<file path="src/rtl/sound_event_scheduler.sv">
// rtl/sound_event_scheduler.sv - queued game-sound event scheduler with guard gaps
module sound_event_scheduler #(
  parameter int M        = 2,
  parameter int CLK_FREQ = 100_000_000,
  parameter int DEPTH    = 4,
  parameter int GAP      = CLK_FREQ / 100
) (
  input  logic         clk,
  input  logic         rst,
  input  logic         eat_i,
  input  logic         over_i,
  input  logic         start_i,
  output logic [M-1:0] evt,
  output logic         trig,
  output logic         busy,
  output logic         drop
);

  localparam int AW = (DEPTH > 1) ? $clog2(DEPTH) : 1;
  localparam logic [AW:0]   DEPTH_C    = (AW + 1)'(DEPTH);
  localparam logic [M-1:0]  EVT_EAT    = M'(1);
  localparam logic [M-1:0]  EVT_OVER   = M'(2);
  localparam logic [M-1:0]  EVT_START  = M'(3);
  localparam logic [31:0]   LOAD_EAT   = 32'(CLK_FREQ / 20 + GAP + 2);
  localparam logic [31:0]   LOAD_OVER  = 32'(CLK_FREQ / 2 + GAP + 2);
  localparam logic [31:0]   LOAD_START = 32'(CLK_FREQ / 10 + GAP + 2);

  typedef enum logic [1:0] {
    S_IDLE  = 2'd0,
    S_ISSUE = 2'd1,
    S_WAIT  = 2'd2
  } state_t;

  state_t          state_q, state_d;
  logic [31:0]     timer_q, timer_d;
  logic [M-1:0]    mem_q [DEPTH];
  logic [AW-1:0]   wr_ptr_q, wr_ptr_d, rd_ptr_q, rd_ptr_d;
  logic [AW:0]     count_q, count_d;
  logic [M-1:0]    evt_q, evt_d;
  logic            trig_q, trig_d;
  logic            busy_q, busy_d;
  logic            drop_q, drop_d;
  logic            en_q;

  logic            acc_over, acc_start, acc_eat, multi, pop, push;
  logic            mem_we;
  logic [AW-1:0]   mem_waddr;
  logic [M-1:0]    mem_wdata;
  logic [M-1:0]    head;

  // Sound duration plus guard gap plus the two IDLE/ISSUE overhead cycles.
  function automatic logic [31:0] load_for(input logic [M-1:0] code);
    case (code)
      EVT_OVER:  load_for = LOAD_OVER;
      EVT_START: load_for = LOAD_START;
      default:   load_for = LOAD_EAT;
    endcase
  endfunction

  assign head = mem_q[rd_ptr_q];
  assign pop  = (state_q == S_ISSUE);

  // Input arbitration (OVER > START > EAT) and queue bookkeeping; OVER flushes to {OVER}.
  always_comb begin
    acc_over  = en_q && over_i;
    acc_start = en_q && start_i && !over_i;
    acc_eat   = en_q && eat_i && !over_i && !start_i;
    multi     = en_q && ((eat_i && over_i) || (eat_i && start_i) || (over_i && start_i));
    push      = (acc_eat || acc_start) && ((count_q < DEPTH_C) || pop);
    drop_d    = multi || ((acc_eat || acc_start) && !push);
    wr_ptr_d  = wr_ptr_q;
    rd_ptr_d  = rd_ptr_q;
    count_d   = count_q;
    mem_we    = 1'b0;
    mem_waddr = wr_ptr_q;
    mem_wdata = acc_start ? EVT_START : EVT_EAT;
    if (acc_over) begin
      mem_we    = 1'b1;
      mem_waddr = '0;
      mem_wdata = EVT_OVER;
      wr_ptr_d  = AW'(1);
      rd_ptr_d  = '0;
      count_d   = (AW + 1)'(1);
    end else begin
      if (push) begin
        mem_we   = 1'b1;
        wr_ptr_d = wr_ptr_q + AW'(1);
      end
      if (pop) begin
        rd_ptr_d = rd_ptr_q + AW'(1);
      end
      if (push && !pop) begin
        count_d = count_q + (AW + 1)'(1);
      end else if (pop && !push) begin
        count_d = count_q - (AW + 1)'(1);
      end
    end
  end

  // Issue FSM: IDLE waits for a queued code, ISSUE strobes it, WAIT runs out the timer.
  always_comb begin
    state_d = state_q;
    timer_d = timer_q;
    trig_d  = 1'b0;
    evt_d   = evt_q;
    busy_d  = (count_q != '0) || (state_q != S_IDLE);
    case (state_q)
      S_IDLE: begin
        if (count_q != '0) begin
          state_d = S_ISSUE;
        end
      end
      S_ISSUE: begin
        trig_d  = 1'b1;
        evt_d   = head;
        timer_d = load_for(head);
        state_d = S_WAIT;
      end
      S_WAIT: begin
        if (timer_q <= 32'd1) begin
          timer_d = '0;
          state_d = S_IDLE;
        end else begin
          timer_d = timer_q - 32'd1;
        end
      end
      default: state_d = S_IDLE;
    endcase
  end

  // Queue storage; contents are don't-care until pointed at, so no reset.
  always_ff @(posedge clk) begin
    if (mem_we) begin
      mem_q[mem_waddr] <= mem_wdata;
    end
  end

  // Control and output registers; en_q masks inputs on the first edge after reset.
  always_ff @(posedge clk or posedge rst) begin
    if (rst) begin
      state_q  <= S_IDLE;
      timer_q  <= '0;
      wr_ptr_q <= '0;
      rd_ptr_q <= '0;
      count_q  <= '0;
      evt_q    <= '0;
      trig_q   <= 1'b0;
      busy_q   <= 1'b0;
      drop_q   <= 1'b0;
      en_q     <= 1'b0;
    end else begin
      state_q  <= state_d;
      timer_q  <= timer_d;
      wr_ptr_q <= wr_ptr_d;
      rd_ptr_q <= rd_ptr_d;
      count_q  <= count_d;
      evt_q    <= evt_d;
      trig_q   <= trig_d;
      busy_q   <= busy_d;
      drop_q   <= drop_d;
      en_q     <= 1'b1;
    end
  end

  assign evt  = evt_q;
  assign trig = trig_q;
  assign busy = busy_q;
  assign drop = drop_q;

endmodule

</file>
<file path="config.mk">
export PLATFORM = asap7
export DESIGN_NAME = sound_event_scheduler
export DESIGN_NICKNAME = d
export VERILOG_FILES = /design/src/rtl/sound_event_scheduler.sv
export SDC_FILE = /design/constraint.sdc
export NUM_CORES = 1
export LEC_CHECK = 0
export BUFFER_PORTS_ARGS = -buffer_cell BUFx3_ASAP7_75t_R
export CAP_MARGIN = 20
export CORE_ASPECT_RATIO = 1.25
export CORE_MARGIN = 2.5
export CORE_UTILIZATION = 58
export CORNER = WC
export DETAILED_ROUTE_END_ITERATION = 8
export GPL_TIMING_DRIVEN = 0
export HOLD_SLACK_MARGIN = 5.0
export PLACE_DENSITY = 0.8
export SLEW_MARGIN = 0
export SYNTH_ARGS = -nofsm -noshare
export SYNTH_HDL_FRONTEND = slang
export SYNTH_SLANG_ARGS = --single-unit
</file>
<file path="constraint.sdc">
# times in ps, capacitances in fF
create_clock -name clk -period 650 [get_ports clk]
set_clock_uncertainty 15 [all_clocks]
set_input_delay 130 -clock clk [delete_from_list [all_inputs] [get_ports clk]]
set_output_delay 130 -clock clk [all_outputs]
set_load 0.5 [all_outputs]
</file>
==> flow_summary.toml, run 1 <==
[yosys]
yosysTopAreaCell = "DFFASRHQNx1"
synth_top_area_share_pct = 38.2
syn_inst = 330
postSynthAreaPerCell_um2 = 0.142
synthAdderAreaFrac_pct = 0
synth-seq-cells = 55
synthesis.area_um2 = 46.7
ys.warnings.count = 1
synth_comb_area_leader = "compound AO/OA/AOI/OAI gates"
synth-seq-area-share_pct = 43.1
synth-compound-area-share_pct = 25.5
yosys.area_share.simple_pct = 23.1
synth_xor_area_share_pct = 1.72
synth_cell_types = 40
synthTopCellsByArea = "DFFASRHQNx1 38%, AO21x1 5.8%, DFFHQNx1 5.0%, OAI21x1 4.7%, AND3x1 4.3%"

[cts]
clockRootBuffer = "BUFx2"
path_clk_slew_ps = 80
cts_hold_buf = 0
ctsLongestPathBuffers = 2
clock_latency_ps = 91
cts_setup_buffers = 0
cts_max_level = 2
numCtsBuffers = 5
cts_resized = 0
cts.sinks = 55
cts_tree = "done"

[worst_hold_path]
hold_path_class = "in -> async"

[floorplanning]
die_h_um = 15.0
pin_count = 10
start_util_pct = 60.5
core_um2 = 77.2
rows = 36
die_area_um2 = 196
die_w_um = 13.0

[worst_setup_path]
cp-end-kind = "flip-flop"
crit_type = "reg -> reg"
start_kind = "flip-flop"
critPathRequiredTime_ps = 693
crit_arrival_ps = 586
cp_max_fo = 7

[detailed_routing]
antenna_left = 0
drcViolationCount = 0
dr_wl_m3_um = 495
dr.pass1.iters = 4
vias = 3293
drt-initial-drc-count = 77
wl_m4_um = 65
viasPerCell = 7.04
routed_wl_um = 860
wire_per_inst_um = 1.84
wl_m2_um = 287

[sta]
finalCritPeriodShare_pct = 83.6
max_freq_ghz = 1.84
worst_slew_pin_slew_ps = 126
hold_violations = 0
drv_slew = 0
grt_setup_unrepaired = "false"
min_period_ps = 543
setup_ws_ps = 107
finalSetupTns_ps = 0
slew_headroom_pct = 60.5
hold_slack_ps = 36.8
setup_viol = 0

[finish]
utilization_pct = 68.4
diodes = 0
area_growth_pct = 13.0
final_cells = 468
final_nets = 400
layout_common_cells = "48 x TIEHIx1, 47 x DFFASRHQNx1, 40 x INVx1"
layout_commonest_cell = "TIEHIx1"
final_cell_area_um2 = 52.8
drive_above_1_share_pct = 20.7

[status]
status = "finished, final reports clean"

[power_and_ir_drop]
power_density_mw_per_mm2 = 2570
p_leak_nw = 622
p_total_uw = 136
vdd_ir_drop_max_mv = 0.961

[grt]
grt_usage_pct = 5.41
grt_pass1_vias = 3037
grt_overflow = 0
grt_max_degree = 20
grt_pass1_wl_mm = 1.42

[placement]
dpl_cell_area_um2 = 52.1
port_buffers = 9
pre_cts_ws_ps = 129
dp_hpwl_um = 660
dp.cells = 460
place_congestion = 0.579

[run]
cap_viol_max_count = 0
[worst max-delay path, stage by stage (launching register included)]
cell	delay [ps]
DFFASRHQNx1	138
AND3x2	76
AND3x1	71
AND4x1	87
AND5x1	77
OAI21x1	20
AOI22x1	25
[final timing paths]
kind / from / endpoint / slack (ps) / depth (start not counted)
setup / recovery: timer_q[0] / timer_q[20] / 107 / 6
hold / removal: rst / count_q[2] / 37 / 2
setup reg to reg: timer_q[0] / timer_q[20] / 107 / 6
hold reg to reg: mem_q[3][0] / mem_q[3][0] / 58 / 1
max in group asynchronous: rst / timer_q[7] / 470 / 3
min in group clk: mem_q[3][0] / mem_q[3][0] / 58 / 1
[registers in the layout, summed over array words and instances (netlist names)]
register	flops
busy	1
count_q	3
drop	1
en_q	1
evt	2
mem_q	8
rd_ptr_q	2
state_q	2
timer_q	32
trig	1
wr_ptr_q	2
[layer usage]
layer / vias up / GRT usage (%) / share of wire, %
M6: 0 / 0 / 0
M2: 1864 / 10.8 / 33
M4: 12 / 1.30 / 7.6
M5: 0 / 0.900 / 1.3
M7: - / 0 / 0
M3: 165 / 12.8 / 58
M1: 1252 / - / -
[power by group]
group / internal [mW] / switching [mW]
Sequential: 0.0658 / 0.00542
Combinational: 0.0140 / 0.0140
Clock: 0.0115 / 0.0242
[logic make-up after synthesis]
logic type,after synthesis
other,1
XOR/XNOR,5
AND/OR/NAND/NOR,110
flip-flops,55
AO/OA/AOI/OAI,105
buffers and inverters,54
[area by class of cell]
cell class | instances | area [µm²]
Tie cell | 48 | 2.10
Clock buffer | 7 | 0.583
Fill cell | 425 | 24.4
Clock inverter | 1 | 0.102
Multi-Input combinational cell | 220 | 23.5
Buffer | 12 | 1.15
Tap cell | 72 | 2.10
Sequential cell | 55 | 20.1
Timing Repair Buffer | 11 | 1.20
Inverter | 42 | 1.87
[cell usage after synthesis, drive strengths merged]
| master | count |
|---|---|
| AOI211 | 1 |
| XNOR2 | 2 |
| AO21 | 35 |
| AND3 | 25 |
| OR3 | 14 |
| OR2 | 1 |
| NOR2 | 10 |
| XOR2 | 3 |
| AOI21 | 9 |
| AOI22 | 13 |
| AO221 | 5 |
| AND4 | 12 |
| AND5 | 9 |
| NAND3 | 2 |
| AND2 | 14 |
| OAI22 | 3 |
| TIEHI | 1 |
| OA31 | 1 |
| AO32 | 2 |
| AO22 | 1 |
| OA21 | 12 |
| NAND2 | 22 |
| BUF | 12 |
| OA211 | 4 |
| OR4 | 1 |
| DFFASRHQN | 47 |
| DFFHQN | 8 |
| INV | 42 |
| OAI21 | 19 |
Power figures use the tool's default switching activity.
==> inputs of run 2 (changes only) <==
- clock period: 650 -> 540 ps (I/O delays scaled with it)
==> flow_summary.toml, run 2 (same netlist as run 1, synthesis figures left out) <==
[floorplanning]
die_area_um2 = 196
pin_count = 10
die_h_um = 15.0
start_util_pct = 60.5
core_um2 = 77.2
rows = 36
die_w_um = 13.0

[finish]
final_nets = 407
area_growth_pct = 14.0
final_cells = 475
diodes = 0
largest_reg_flops = 32
drive_above_1_share_pct = 22.1
layout_commonest_cell = "TIEHIx1"
layout_common_cells = "48 x TIEHIx1, 47 x DFFASRHQNx1, 40 x INVx1"
largest_registers = "timer_q x32, mem_q x8, count_q x3"
largest-register = "timer_q"

[worst_setup_path]
rr_worst_depth = 6
cp-end-kind = "flip-flop"
reg2reg_to = "timer_q[20]"
start_kind = "flip-flop"
r2r_slack_ps = 12
critPathRequiredTime_ps = 582
crit_type = "reg -> reg"
crit_arrival_ps = 571
cp_max_fo = 6
worstReg2RegStart = "timer_q[4]"

[cts]
clockRootBuffer = "BUFx2"
cts_tree = "done"
cts.sinks = 55
path_clk_slew_ps = 79
cts_max_level = 2
clock_latency_ps = 90
numCtsBuffers = 5
cts_resized = 0
ctsLongestPathBuffers = 2
cts_hold_buf = 0

[grt]
grt_max_degree = 20
grt_pass1_vias = 3037
gr-usage-m4_pct = 1.30
use_m3_pct = 12.8
gr-usage-m2_pct = 10.8
grt_pass1_wl_mm = 1.42
grt_busiest_layer = "M3"
grt_usage_pct = 5.41
grt_overflow = 0

[power_and_ir_drop]
p_leak_nw = 637
p_total_uw = 163
vdd_ir_drop_max_mv = 1.16
power_density_mw_per_mm2 = 3060

[sta]
grt_setup_unrepaired = "false"
min_period_ps = 528
drv_slew = 0
setup_viol = 0
finalSetupTns_ps = 0
max_freq_ghz = 1.89
slew_headroom_pct = 60.4
finalCritPeriodShare_pct = 97.8
worst_slew_pin_slew_ps = 127
hold_violations = 0

[detailed_routing]
wl_m4_um = 62
wl_m2_um = 292
wire_per_inst_um = 1.83
drcViolationCount = 0
dr_wl_m3_um = 499
vias = 3293
routed_wl_um = 868
antenna_left = 0
dr.pass1.iters = 4
drt-initial-drc-count = 81
viasPerCell = 6.93

[run]
cap_viol_max_count = 0

[placement]
dp.cells = 460
place_congestion = 0.579
dp_hpwl_um = 660
port_buffers = 9

[status]
status = "finished, final reports clean"

[worst_hold_path]
hold_path_class = "in -> async"
==> run 2: changes by cell type in the layout (fill, tap and decap cells not counted), sizes merged <==
cell | previous run | this run
BUF | 30 | 37
==> run 2: worst max-delay path by stage <==
| stage | slack, ps | to | startpoint | cells past startpoint |
|---|---|---|---|---|
| after floorplan | 54 | timer_q[20] | timer_q[0] | 6 |
| after detailed placement | 19 | timer_q[20] | timer_q[0] | 6 |
| after global routing | 3 | timer_q[21] | state_q[0] | 8 |
| after global placement | 21 | timer_q[20] | timer_q[0] | 6 |
| final | 12 | timer_q[20] | timer_q[4] | 6 |
| after CTS | 2 | timer_q[20] | timer_q[0] | 6 |
==> run 2: final cells by class <==
class | instances | area (µm²)
Inverter | 42 | 1.87
Tap cell | 72 | 2.10
Tie cell | 48 | 2.10
Sequential cell | 55 | 20.1
Clock buffer | 7 | 0.583
Multi-Input combinational cell | 220 | 23.5
Fill cell | 424 | 23.9
Timing Repair Buffer | 18 | 1.71
Clock inverter | 1 | 0.102
Buffer | 12 | 1.15
==> run 2: critical path, cell delays in order, from the launching register on <==
cell and delay [ps]:
DFFASRHQNx1 127, AND3x1 69, AND3x1 75, AND4x1 86, AND5x1 76, OAI21x1 20
AOI22x1 25
==> run 2: what timing repair did <==
| action | CTS | global route |
|---|---|---|
| setup endpoints to repair | 0 | 8 |
| endpoints found under the hold margin | 0 | 0 |
| setup buffers | 0 | 7 |
==> run 2: routing by layer <==
metal  vias to the layer above  part of all wire, %
M5                           0                  1.5
M4                          17                  7.1
M7                           -                    0
M3                         136                   57
M1                        1266                    -
M6                           0                    0
M2                        1874                   34
==> run 2: power by group <==
part           internal, mW  total (mW)  switching (mW)
clock network        0.0138      0.0428          0.0290
registers            0.0792      0.0859         0.00657
logic                0.0169      0.0342          0.0168
==> run 2: through the flow <==
| stage | setup WS (ps) | hold WS [ps] | cell area [µm²] | util [%] |
|---|---|---|---|---|
| after floorplan | 54.1 | 58.1 | 48.8 | - |
| after global placement | 20.5 | 61.2 | 51.6 | 66.9 |
| after detailed placement | 18.9 | 60.1 | 52.1 | 67.5 |
| after CTS | 2.45 | 15.5 | 52.8 | 68.4 |
| after global routing | 3.22 | 14.9 | 53.3 | 69.0 |
| final | 11.8 | 16.0 | 53.3 | 69.0 |
==> inputs of run 3 (changes only) <==
- CAP_MARGIN: 20 -> not set
- CELL_PAD_IN_SITES_DETAIL_PLACEMENT: not set -> 1
- CELL_PAD_IN_SITES_GLOBAL_PLACEMENT: not set -> 2
- CORE_UTILIZATION: 58 -> 43
- PLACE_DENSITY: 0.8 -> 0.84
==> flow_summary.toml, run 3 (same netlist as run 1, synthesis figures left out) <==
[finish]
final_cells = 487
multi_input_area_um2 = 23.5
layout_common_cells = "48 x TIEHIx1, 47 x DFFASRHQNx1, 40 x INVx1"
fillCellCount = 745
largest_reg_flops = 32
largest-register = "timer_q"
regArea_um2 = 20.1
final_nets = 407
largest_registers = "timer_q x32, mem_q x8, count_q x3"
diodes = 0
layout_commonest_cell = "TIEHIx1"
area_growth_pct = 15.2
drive_above_1_share_pct = 22.1

[cts]
ctsLongestPathBuffers = 2
path_clk_slew_ps = 46
cts_max_level = 2
clock_latency_ps = 86
cts.sinks = 55
clockRootBuffer = "BUFx4"
cts_tree = "done"
cts_hold_buf = 0
numCtsBuffers = 5

[sta]
min_period_ps = 520
hold_violations = 0
worst_slew_pin_slew_ps = 119
max_freq_ghz = 1.92
setup_ws_ps = 20.0
finalSetupTns_ps = 0
finalCritPeriodShare_pct = 96.3
slew_headroom_pct = 62.7
setup_viol = 0
grt_setup_unrepaired = "false"
drv_slew = 0

[worst_setup_path]
crit_chain = "AND3x1, AND3x1, AND4x1, AND5x1, OAI21x1, AOI22x1"
reg2reg_to = "timer_q[20]"
cp-end-kind = "flip-flop"
worstReg2RegStart = "timer_q[3]"
cp_max_fo = 6
r2r_slack_ps = 20
rr_worst_depth = 6
startpoint = "timer_q[3]"
start_kind = "flip-flop"
cp_common_cell = "AND3x1"
worstSetupEndpoint = "timer_q[20]"
critPathMaxStageDelay_ps = 116
critPathRequiredTime_ps = 582
crit_type = "reg -> reg"
crit_arrival_ps = 562
worst_path_max_delay_cell = "DFFASRHQNx1"

[grt]
grt_usage_pct = 4.91
grt_pass1_vias = 3195
grt_overflow = 0
grt_pass1_wl_mm = 1.56
grt_max_degree = 20

[floorplanning]
die_area_um2 = 238
rows = 42
die_w_um = 14.3
pin_count = 10
core_um2 = 105
start_util_pct = 44.6
die_h_um = 16.7

[status]
status = "finished, final reports clean"

[detailed_routing]
viasPerCell = 6.78
drcViolationCount = 0
wl_m4_um = 54
drt-initial-drc-count = 109
wire_per_inst_um = 1.99
vias = 3300
routed_wl_um = 968
dr_wl_m3_um = 538
dr.pass1.iters = 3
top_layer = "M5"
wl_m2_um = 361
antenna_left = 0

[power_and_ir_drop]
power_density_mw_per_mm2 = 3130
p_leak_nw = 641
vdd_ir_drop_max_mv = 1.38

[placement]
dp.cells = 472
pre_cts_ws_ps = 7.27
place_congestion = 0.529
dp_hpwl_um = 729
port_buffers = 9

[run]
cap_viol_max_count = 0

[worst_hold_path]
hold_path_class = "in -> async"
## run 3: how the worst min path moves through the flow
stage,start,end,cells after the start
2_1_floorplan,mem_q[2][0],mem_q[2][0],1
3_3_place_gp,mem_q[3][0],mem_q[3][0],1
3_5_place_dp,mem_q[3][0],mem_q[3][0],1
4_1_cts,rst,timer_q[30],2
5_1_grt,rst,timer_q[26],2
6_report,rst,timer_q[30],2
## run 3: stage by stage
| stage | cell area [µm²] | utilization, % | power, mW | hold WS (ps) |
|---|---|---|---|---|
| finish | 53.8 | 51.4 | 0.168 | 16.7 |
| global route | 53.8 | 51.4 | 0.175 | 13.5 |
| CTS | 53.3 | 50.9 | 0.170 | 15.8 |
| detailed placement | 52.5 | 50.1 | 0.123 | 60.2 |
| global placement | 52.0 | 49.7 | 0.121 | 61.3 |
| floorplan | 48.8 | - | 0.117 | 58.1 |
## run 3: report_power, final
| group | leakage (nW) | switching (mW) | internal, mW |
|---|---|---|---|
| clock | 12.6 | 0.0295 | 0.0190 |
| combinational | 496 | 0.0167 | 0.0170 |
| sequential | 132 | 0.00629 | 0.0792 |
## run 3: area by class of cell
cell class                 instances  area share, %
multi-input combinational        220           43.7
inverter                          42           3.47
clock buffer                       7           1.33
buffer                            12           2.14
timing repair buffer              18           3.33
tap                               84           4.55
sequential                        55           37.5
clock inverter                     1          0.136
tie                               48           3.90
## run 3: what timing repair did
item,4_1_cts,5_1_grt
resized for setup,0,0
setup buffers,0,7
endpoints found under the setup margin,0,7
## run 3: per-layer routing
layer	track usage, %	up-vias
M7	0	-
M3	11.5	112
M1	-	1266
M6	0	0
M5	0.929	0
M4	1.17	12
M2	9.77	1910
## run 3: worst max-delay path, delay by kind of cell (launching register included)
kind,cells,cell delay (ps)
flops,1,116
simple gates,4,312
compound gates,2,46
